==> src/rtl/assoc_key_value_store.sv <==
// ---------------------------------------------------------------------------
// assoc_key_value_store
//
// Set-associative key/value store for BTB- and predictor-style lookups.
// The set index is key[INDEX_WIDTH-1:0] and the whole key is stored as the
// tag. Each set holds WAYS entries. When a set is full, a per-set
// round-robin victim pointer picks the way to replace. A lookup returns its
// result exactly one cycle after it is accepted. A full flush walks through
// one set per cycle. While the flush runs, req_ready is low and no lookups,
// updates or invalidates are accepted.
//
// Optional build macro:
//   ASSOC_KVS_BYPASS_EN - a lookup sees the update or invalidate that is
//                         accepted in the same cycle for the same key.
//                         Without the macro, a lookup sees the contents from
//                         before that cycle's writes.
//
// Parameters:
//   KEY_WIDTH   full key width (the stored tag)
//   VAL_WIDTH   value width
//   INDEX_WIDTH set index width; there are 2**INDEX_WIDTH sets
//   WAYS        ways per set (power of two, >= 1)
//   LOG_ENABLE  debug log enable
//   LOG_AS      debug log prefix
//
// Ports:
//   clk, reset                 clock, asynchronous active-high reset
//   req_ready                  high in IDLE: requests/updates accepted
//   req_valid, req_key         lookup request
//   resp_valid                 one-cycle strobe after an accepted lookup
//   resp_hit, resp_value       lookup result (value is 0 on a miss)
//   update_valid/key/value     insert or overwrite
//   inval_valid, inval_key     invalidate a single key
//   flush_valid                start a full flush
//   flush_busy                 flush in progress
// ---------------------------------------------------------------------------
module assoc_key_value_store #(
  parameter int    KEY_WIDTH   = 32,
  parameter int    VAL_WIDTH   = 32,
  parameter int    INDEX_WIDTH = 4,
  parameter int    WAYS        = 2,
  parameter int    LOG_ENABLE  = 0,
  parameter string LOG_AS      = ""
) (
  input  logic                 clk,
  input  logic                 reset,
  output logic                 req_ready,
  input  logic                 req_valid,
  input  logic [KEY_WIDTH-1:0] req_key,
  output logic                 resp_valid,
  output logic                 resp_hit,
  output logic [VAL_WIDTH-1:0] resp_value,
  input  logic                 update_valid,
  input  logic [KEY_WIDTH-1:0] update_key,
  input  logic [VAL_WIDTH-1:0] update_value,
  input  logic                 inval_valid,
  input  logic [KEY_WIDTH-1:0] inval_key,
  input  logic                 flush_valid,
  output logic                 flush_busy
);

  localparam int SETS  = 1 << INDEX_WIDTH;
  localparam int PTR_W = (WAYS > 1) ? $clog2(WAYS) : 1;

  if (INDEX_WIDTH < 1 || INDEX_WIDTH > KEY_WIDTH || WAYS < 1 ||
      (WAYS & (WAYS - 1)) != 0 || (LOG_ENABLE != 0 && LOG_ENABLE != 1))
  begin : g_param_check
    $error("%s assoc_key_value_store: illegal parameter set", LOG_AS);
  end

  typedef enum logic [0:0] {ST_IDLE, ST_FLUSH} state_t;

  state_t                 state_q, state_d;
  logic [INDEX_WIDTH-1:0] flush_cnt_q, flush_cnt_d;

  // Storage. Only the valid bits and victim pointers are reset.
  logic [KEY_WIDTH-1:0] key_mem  [SETS][WAYS];
  logic [VAL_WIDTH-1:0] val_mem  [SETS][WAYS];
  logic [WAYS-1:0]      valid_q  [SETS];
  logic [PTR_W-1:0]     victim_q [SETS];

  logic [INDEX_WIDTH-1:0] req_set, upd_set, inv_set;
  assign req_set = req_key[INDEX_WIDTH-1:0];
  assign upd_set = update_key[INDEX_WIDTH-1:0];
  assign inv_set = inval_key[INDEX_WIDTH-1:0];

  logic idle, req_fire, upd_fire, inv_fire;
  assign idle     = (state_q == ST_IDLE);
  assign req_fire = req_valid    & idle;
  assign upd_fire = update_valid & idle;
  assign inv_fire = inval_valid  & idle;

  // ---------------------------------------------------------------------
  // Flush FSM
  // ---------------------------------------------------------------------
  always_ff @(posedge clk or posedge reset) begin
    if (reset) begin
      state_q     <= ST_IDLE;
      flush_cnt_q <= '0;
    end else begin
      // NOTE: all clocked state uses non-blocking assignments. Every register
      // then updates from the values present before the edge, whatever order
      // the always blocks run in.
      state_q     <= state_d;
      flush_cnt_q <= flush_cnt_d;
    end
  end

  always_comb begin
    // NOTE: every output of this block gets a default first. That way no path
    // leaves a signal unassigned, and no latch is inferred.
    state_d     = state_q;
    flush_cnt_d = flush_cnt_q;
    req_ready   = 1'b0;
    flush_busy  = 1'b0;
    unique case (state_q)
      ST_IDLE: begin
        req_ready = 1'b1;
        if (flush_valid) begin
          state_d     = ST_FLUSH;
          flush_cnt_d = '0;
        end
      end
      ST_FLUSH: begin
        flush_busy  = 1'b1;
        flush_cnt_d = flush_cnt_q + 1'b1;
        // The last set is being cleared in this cycle.
        if (flush_cnt_q == '1) state_d = ST_IDLE;
      end
      default: state_d = ST_IDLE;
    endcase
  end

  // ---------------------------------------------------------------------
  // Lookup against the contents from before this cycle's writes
  // ---------------------------------------------------------------------
  logic                 lk_hit;
  logic [VAL_WIDTH-1:0] lk_val;

  always_comb begin
    lk_hit = 1'b0;
    lk_val = '0;
    for (int w = 0; w < WAYS; w++) begin
      if (valid_q[req_set][w] && key_mem[req_set][w] == req_key) begin
        lk_hit = 1'b1;
        lk_val = val_mem[req_set][w];
      end
    end
  end

  // ---------------------------------------------------------------------
  // Update way selection: matching way, else lowest invalid way, else victim
  // ---------------------------------------------------------------------
  logic             upd_match, upd_free, upd_evict;
  logic [PTR_W-1:0] upd_match_way, upd_free_way, upd_way, victim_next;

  always_comb begin
    upd_match     = 1'b0;
    upd_match_way = '0;
    upd_free      = 1'b0;
    upd_free_way  = '0;
    for (int w = 0; w < WAYS; w++) begin
      if (valid_q[upd_set][w] && key_mem[upd_set][w] == update_key) begin
        upd_match     = 1'b1;
        upd_match_way = PTR_W'(w);
      end
    end
    // Scan from the top down so that the lowest-numbered invalid way wins.
    for (int w = WAYS - 1; w >= 0; w--) begin
      if (!valid_q[upd_set][w]) begin
        upd_free     = 1'b1;
        upd_free_way = PTR_W'(w);
      end
    end
    upd_evict = 1'b0;
    if (upd_match)     upd_way = upd_match_way;
    else if (upd_free) upd_way = upd_free_way;
    else begin
      upd_way   = victim_q[upd_set];
      upd_evict = 1'b1;
    end
    victim_next = (victim_q[upd_set] == PTR_W'(WAYS - 1)) ? '0
                                                           : victim_q[upd_set] + 1'b1;
  end

  // ---------------------------------------------------------------------
  // Invalidate match
  // ---------------------------------------------------------------------
  logic             inv_match;
  logic [PTR_W-1:0] inv_way;

  always_comb begin
    inv_match = 1'b0;
    inv_way   = '0;
    for (int w = 0; w < WAYS; w++) begin
      if (valid_q[inv_set][w] && key_mem[inv_set][w] == inval_key) begin
        inv_match = 1'b1;
        inv_way   = PTR_W'(w);
      end
    end
  end

  // ---------------------------------------------------------------------
  // Valid bits and victim pointers
  // ---------------------------------------------------------------------
  always_ff @(posedge clk or posedge reset) begin
    if (reset) begin
      for (int s = 0; s < SETS; s++) begin
        valid_q[s]  <= '0;
        victim_q[s] <= '0;
      end
    end else if (state_q == ST_FLUSH) begin
      valid_q[flush_cnt_q] <= '0;
    end else begin
      if (inv_fire && inv_match) valid_q[inv_set][inv_way] <= 1'b0;
      // This assignment comes later in the block, so when the update and the
      // invalidate hit the same entry, the update wins.
      if (upd_fire) begin
        valid_q[upd_set][upd_way] <= 1'b1;
        if (upd_evict) victim_q[upd_set] <= victim_next;
      end
    end
  end

  // NOTE: the key and value arrays have no reset. The valid bits say which
  // entries mean anything, and leaving the reset off keeps these arrays
  // mappable to RAM.
  always_ff @(posedge clk) begin
    if (upd_fire) begin
      key_mem[upd_set][upd_way] <= update_key;
      val_mem[upd_set][upd_way] <= update_value;
    end
  end

  // ---------------------------------------------------------------------
  // Response
  // ---------------------------------------------------------------------
  logic                 rsp_hit_d;
  logic [VAL_WIDTH-1:0] rsp_val_d;

  always_comb begin
    rsp_hit_d = lk_hit;
    rsp_val_d = lk_val;
`ifdef ASSOC_KVS_BYPASS_EN
    if (upd_fire && update_key == req_key) begin
      rsp_hit_d = 1'b1;
      rsp_val_d = update_value;
    end else if (inv_fire && inval_key == req_key) begin
      rsp_hit_d = 1'b0;
      rsp_val_d = '0;
    end
`endif
  end

  always_ff @(posedge clk or posedge reset) begin
    if (reset) begin
      resp_valid <= 1'b0;
      resp_hit   <= 1'b0;
      resp_value <= '0;
    end else begin
      resp_valid <= req_fire;
      // Without an accepted lookup, hit and value keep their last result.
      if (req_fire) begin
        resp_hit   <= rsp_hit_d;
        resp_value <= rsp_val_d;
      end
    end
  end

endmodule

==> config.mk <==
export PLATFORM = asap7
export DESIGN_NAME = assoc_key_value_store
export DESIGN_NICKNAME = d
export VERILOG_FILES = /design/src/rtl/assoc_key_value_store.sv
export SDC_FILE = /design/constraint.sdc
export NUM_CORES = 2
export LEC_CHECK = 0
export BUFFER_PORTS_ARGS = -buffer_cell BUFx2_ASAP7_75t_R
export CAP_MARGIN = 0
export CORE_MARGIN = 0.75
export CORE_UTILIZATION = 30
export CORNER = TC
export CTS_BUF_LIST = BUFx8_ASAP7_75t_R
export CTS_CLUSTER_DIAMETER = 20
export CTS_CLUSTER_SIZE = 40
export DETAILED_ROUTE_END_ITERATION = 10
export MAX_ROUTING_LAYER = M5
export PLACE_DENSITY_LB_ADDON = 0.05
export RECOVER_POWER = 25
export SLEW_MARGIN = 25
export SYNTH_ARGS = -nofsm -noshare
export SYNTH_HDL_FRONTEND = slang
export SYNTH_SLANG_ARGS = --single-unit
==> constraint.sdc <==
# times in ps, capacitances in fF
create_clock -name clk -period 750 [get_ports clk]
set_input_delay 112.5 -clock clk [delete_from_list [all_inputs] [get_ports clk]]
set_output_delay 112.5 -clock clk [all_outputs]
set_load 5 [all_outputs]
* Word-level counts from Yosys, hierarchy flattened
Memories as Yosys holds them, arrays and structs flattened.
Index checks and enable logic that the tools add are counted.
** Word-level totals
- RAM bits :: 2048
- Bits of input ports :: 134
- Register bits after elaboration :: 87
- Memories :: 2
- Output and inout port bits :: 36
** Memory list
- key_mem :: depth 16, bits a word 64, read ports 3, clocked after Yosys merged registers in 0, wr ports 1, line 77 : logic [KEY_WIDTH-1:0] key_mem [SETS][WAYS];
- val_mem :: depth 16, bits a word 64, read ports 1, clocked after Yosys merged registers in 0, wr ports 1, line 78 : logic [VAL_WIDTH-1:0] val_mem [SETS][WAYS];
** Cells by class
- Bitwise logic cells :: 14
- $lt $le $gt $ge :: 13
- Equality and inequality tests :: 8
- Reductions and logical operators :: 14
- Add/subtract/negate cells :: 2
- Muxes and demuxes :: 58
** Operator list (number)
- two-way mux 32 bit :: 7
- equality test 32 bit :: 6
- bitwise AND 32 bit :: 2
- two-way mux 64 bit :: 1
- NOT 32 bit :: 2
- demux 32 bit (select 1 bit) :: 1
- OR 32 bit :: 1
- two-way mux 1 bit :: 26
- binary-select mux 2 bit (select 4 bit) :: 3
- demux 2 bit (select 4 bit) :: 3
- >= comparator 5 bit, second input constant :: 4
- NOT 4 -> 5 bit :: 4
- two-way mux 2 bit :: 9
- bitwise mux 16 bit :: 1
- less-than comparator 5 x 1 -> 1 bit, second input constant :: 3
- logical AND 1 bit :: 13
- one-hot mux 4 bit (2 select lines) :: 1
- adder 4 x 1 -> 4 bit, second input constant :: 1
- binary-select mux 1 bit (select 4 bit) :: 1
- demux 1 bit (select 4 bit) :: 1
- equality test 4 bit, second input constant :: 1
- less-than comparator 1 x 2 -> 1 bit, second input constant :: 2
- two-way mux 4 bit :: 1
- bitwise AND 1 bit :: 3
- 10 further kinds :: 12

* Depth between registers and ports, before layout
- Depth in word-level cells :: 19
- Gate-level depth with buffers :: 20
- Mapped depth without buffers :: 11

* Worst setup path before layout
Ideal clock, no wire load.
- Path type :: input-to-reg
- Start :: in update_key[1]
- End :: mem key_mem[2][62] (netlist name)
- Setup time :: 21.3 ps
- Stages on the path :: 18
- Data arrival time :: 630.6 ps
- Slack :: 98.2 ps
- Cell sequence :: BUFx3 BUFx12f BUFx4f BUFx3 BUFx2 OA211x2 OA33x2 NAND2x1 XNOR2x2 OR4x1 OR4x1 AO21x1 BUFx6f BUFx12f BUFx4f BUFx3 OR3x1 OAI21x1
** Between the ends
- Longest elaborated chain between the ends :: 14
- Elaborated cells between the ends (all ways) :: 27
- Classes of those cells :: order compare: 2; eq/ne: 2; mux: 17; bitwise: 2; reduce/logical: 3; memory: 1
** Ends and longest elaborated chain
- start, declared :: line 54 : input logic [KEY_WIDTH-1:0] update_key,
- branches (longest 14 deep; another with memory read (16 x 64 bit))
- end, declared :: line 77
Several ways; the timed one is not identified. The select of a mux whose other input is x is not followed.

* Worst setup path after layout
- Start :: in req_key[2]
- End :: reg resp_value[30]
** Between the ends
- Longest elaborated chain between the ends :: 7
- Elaborated cells between the ends (all ways) :: 12
- Classes of those cells :: eq/ne: 2; mux: 5; bitwise: 1; reduce/logical: 2; memory: 2
** Ends and longest elaborated chain
- start, declared :: line 49 : input logic [KEY_WIDTH-1:0] req_key,
- branches (longest 6 deep; another with memory read (16 x 64 bit))
- two-way mux 32 bit (*) :: line 144 : if (valid_q[req_set][w] && key_mem[req_set][w] == req_key) begin
- end signal, assigned :: line 265 : resp_value <= rsp_val_d;
- end, declared :: line 52 : output logic [VAL_WIDTH-1:0] resp_value,
Every way passes the cells marked *. The select of a mux whose other input is x is not followed.
A chain may end at the register's enable or synchronous reset.

==> flow_metrics.tcl <==
set metrics [dict create \
    antenna_left 0 \
    cts.reportedPaths.clkPinSlew_ps 41 \
    synth_area_per_cell_sq_um 0.116 \
    reg2reg_setup_slack_ps 19 \
    dr_total_vias 168000 \
    synth_compound_gate_area_share_pct 28.3 \
    clock-skew-final_ps 19.8 \
    first_global_vias 127000 \
    first_pass_iters 5 \
    cts-root-to-sink-buffers 4 \
    crit_family "buffers and inverters" \
    dp_cells 17200 \
    path_depth 14 \
    ys_types 46 \
    routed_via_density 9.67 \
    dpl.hpwl_um 63100 \
    clkLatencyLatePin_ps 149 \
    synth_comb_area_leader "compound AO/OA/AOI/OAI gates" \
    critPathArrivalTime_ps 896 \
    port-buffer-count 169 \
    die_h_um 80.9 \
    postSynthCellCount 16400 \
    relative_area_change_from_synthesis_to_final_layout_pct 4.26 \
    critical-path-max-stage-delay_ps 121 \
    layout_commonest_cell "DFFHQNx1_ASAP7_75t_R" \
    drt-wirelength-per-cell_um 5.30 \
    tightestPinTransition_ps 506 \
    cts_post_setup_buffers_inserted 0 \
    max_freq_mhz 1300 \
    finalInstanceArea_sq_um 1970 \
    timing.critical_path.buf_inv 6 \
    cts_resized 0 \
    yosys_most_used_dff "DFFHQNx1_ASAP7_75t_R" \
    cp-startpoint "req_key[2]" \
    num-nets-final 16400 \
    power_density_nw_per_um2 6000 \
    total_power_uw 11800 \
    critical_path_required_ps 874 \
    regArea_sq_um 630 \
    startpoint_type_of_the_worst_setup_path "primary input" \
    timing.final.hold_violations 0 \
    postLayoutCoreUtil_pct 31.4 \
    hp-class "primary input to flip-flop" \
    power.ir.vdd_worst_mv 2.14 \
    worstSetupEndpoint "resp_value[30]" \
    finalWirelength_um 91900 \
    tritoncts.num_buffers 70 \
    yosys_register_bits 2135 \
    post_synth_xor_area_fraction_pct 0.874 \
    drv.max_cap_violation_count 1 \
    yosys.area_share.adder_pct 0 \
    core_region_area_sq_um 6280 \
    finalWorstPathRequiredPeriod_ps 772 \
    power_leakage_uw 1.85 \
    fin_crit_sh_pct 103 \
    worstRegToRegCells 14 \
    die_area_sq_um 6540 \
    headroom_to_the_max_slew_limit_pct -58.0 \
    floorplan.initialDensity_pct 30.1 \
    rr_startpoint "key_mem[14][43]" \
    syn_area_sq_um 1890 \
    cts-hold-fix-buffers 47 \
    timing.rr.end "key_mem[12][63]" \
    final-instance-count-excl-fill 17400 \
    outcome "finished with violations" \
    cts_tree "built" \
    report.final.slew_viol_count 48 \
    grt_first_pass_wirelength_um 116000 \
    groute.usage.overall_pct 20.8 \
    area_of_the_multi_input_gates_sq_um 1050 \
    drt_first_iter_violations 4362 \
    placedInstanceArea_sq_um 1950 \
    io-pin-count 170 \
    std_cell_rows 293 \
    ys_seq_area_share_pct 33.3 \
    htreeDepth 3 \
    clock-root-buffer "BUFx8_ASAP7_75t_R" \
    synth-simple-area-share_pct 26.3 \
    layout_cell_share_with_drive_strength_beyond_1_pct 30.0 \
    num-fill-cells 30800 \
    worst_setup_path_end_kind "flip-flop" \
    synth_warnings 1 \
    crit_path_cell_trace "BUFx8, INVx1, BUFx6f, BUFx2, OR3x1, NAND3x1, AO21x1, OA21x2, AND5x1, AND4x1, BUFx6f, AND3x1, BUFx3, AO221x1" \
    failing_checks "capacitance limit, slew limit, setup timing" \
    detail_route.drc_violations 0 \
    grt_start_max_net_pins 108 \
    chipWidth_um 80.9 \
    global_route.overflow_total 0 \
    critical-path-slowest-cell "INVx1_ASAP7_75t_R" \
    antenna_cells_inserted 0 \
    worstPathMaxFanout 21 \
    final-setup-viol-count 57 \
    ys_async_sr_fraction_pct 4.07 \
    gp_routability_congestion 0.721 \
    setup_repair_after_global_routing_missed_its_margin "no" \
    path_class "primary input to flip-flop" \
    finalWorstSetupSlack_ps -22.1 \
    most_common_cell_on_crit_path "BUFx6f_ASAP7_75t_R" \
    layout.cells.most_common_list "DFFHQNx1_ASAP7_75t_R (2048), NAND2x1_ASAP7_75t_R (2039), INVx1_ASAP7_75t_R (1889)" \
    count_of_clock_tree_sinks 2135 \
]
-- power by group --
| group | switching, uW | internal [uW] | total, uW | leakage [uW] |
|---|---|---|---|---|
| logic | 2270 | 2180 | 4450 | 1.36 |
| clock network | 1150 | 356 | 1510 | 0.0200 |
| registers | 749 | 5110 | 5860 | 0.469 |
-- registers in the layout, summed over array words and instances (netlist names) --
| name | flops |
|---|---|
| victim_q | 16 |
| val_mem | 1024 |
| flush_cnt_q | 4 |
| valid_q | 32 |
| state_q | 1 |
| resp_value | 32 |
| resp_valid | 1 |
| resp_hit | 1 |
| key_mem | 1024 |
-- through the flow --
step           worst slack [ps]  setup TNS [ps]  hold slack [ps]
6_report                  -22.1            -476             34.9
5_1_grt                    18.7               0             16.1
4_1_cts                    63.6               0            0.159
3_5_place_dp              -97.9         -137963             51.9
3_3_place_gp              -91.2         -129035             51.4
2_1_floorplan              98.2               0             50.3
-- cell type report --
type / instances / area share [%]
tie: 87 / 0.193
timing repair buffer: 1469 / 8.11
inverter: 1893 / 4.25
clock inverter: 36 / 0.236
tap: 1028 / 1.52
multi-input combinational: 10600 / 53.1
sequential: 2135 / 32.0
clock buffer: 71 / 0.630
-- synth_stat cells, drive strengths merged (27+ instances only) --
cell,n,share of area (%)
DFFHQN,2048,32
NAND2,2043,9.5
INV,1893,4.4
OA211,1778,11
BUF,1691,6.9
OR3,1462,6.8
AO21,1406,6.5
AND3,1253,5.8
OA21,1124,6.1
NOR2,270,1.3
OAI21,200,1.2
AND2,152,0.70
AOI21,147,0.91
OR4,114,0.62
AND4,100,0.54
DFFASRHQN,87,1.7
AO221,86,0.66
XNOR2,84,0.71
AOI211,62,0.57
OA33,48,0.37
OR2,48,0.22
AND5,40,0.25
OR5,36,0.22
OAI22,27,0.21
-- logic make-up (layout without fill, tap and decap cells) --
family                    after synthesis  after routing
AOI/OAI and AO/OA                    4971           4971
buffers and inverters                3584           3469
other                                   1             87
xor gates and xnor gates              103            103
DFF                                  2135           2135
and+or+nand+nor                      5561           5561
-- worst min-delay path, stage by stage --
cell,delay (ps)
BUFx2_ASAP7_75t_R,24
BUFx6f_ASAP7_75t_R,31
AO21x1_ASAP7_75t_R,27
-- worst min-delay path by stage --
stage	slack, ps	startpoint	endpoint	depth (start not counted)
5_1_grt	16	update_value[6]	val_mem[5][38]	2
2_1_floorplan	50	key_mem[14][35]	key_mem[14][35]	1
4_1_cts	0.2	update_value[20]	val_mem[8][20]	3
6_report	35	update_key[5]	key_mem[0][37]	3
3_3_place_gp	51	key_mem[14][35]	key_mem[14][35]	1
3_5_place_dp	52	key_mem[15][35]	key_mem[15][35]	1
-- per-layer routing --
layer  routed length [um]  up-vias  global-route usage [%]  part of all wire (%)
M1                      -    56000                       -                     -
M6                      0        0                       -                     0
M2                  38300   102000                    38.8                    42
M5                   1110        0                    1.28                   1.2
M7                      0        -                       -                     0
M4                   6610      494                    2.76                   7.2
M3                  45800     9848                    34.1                    50
(Power assumes the default switching activity.)
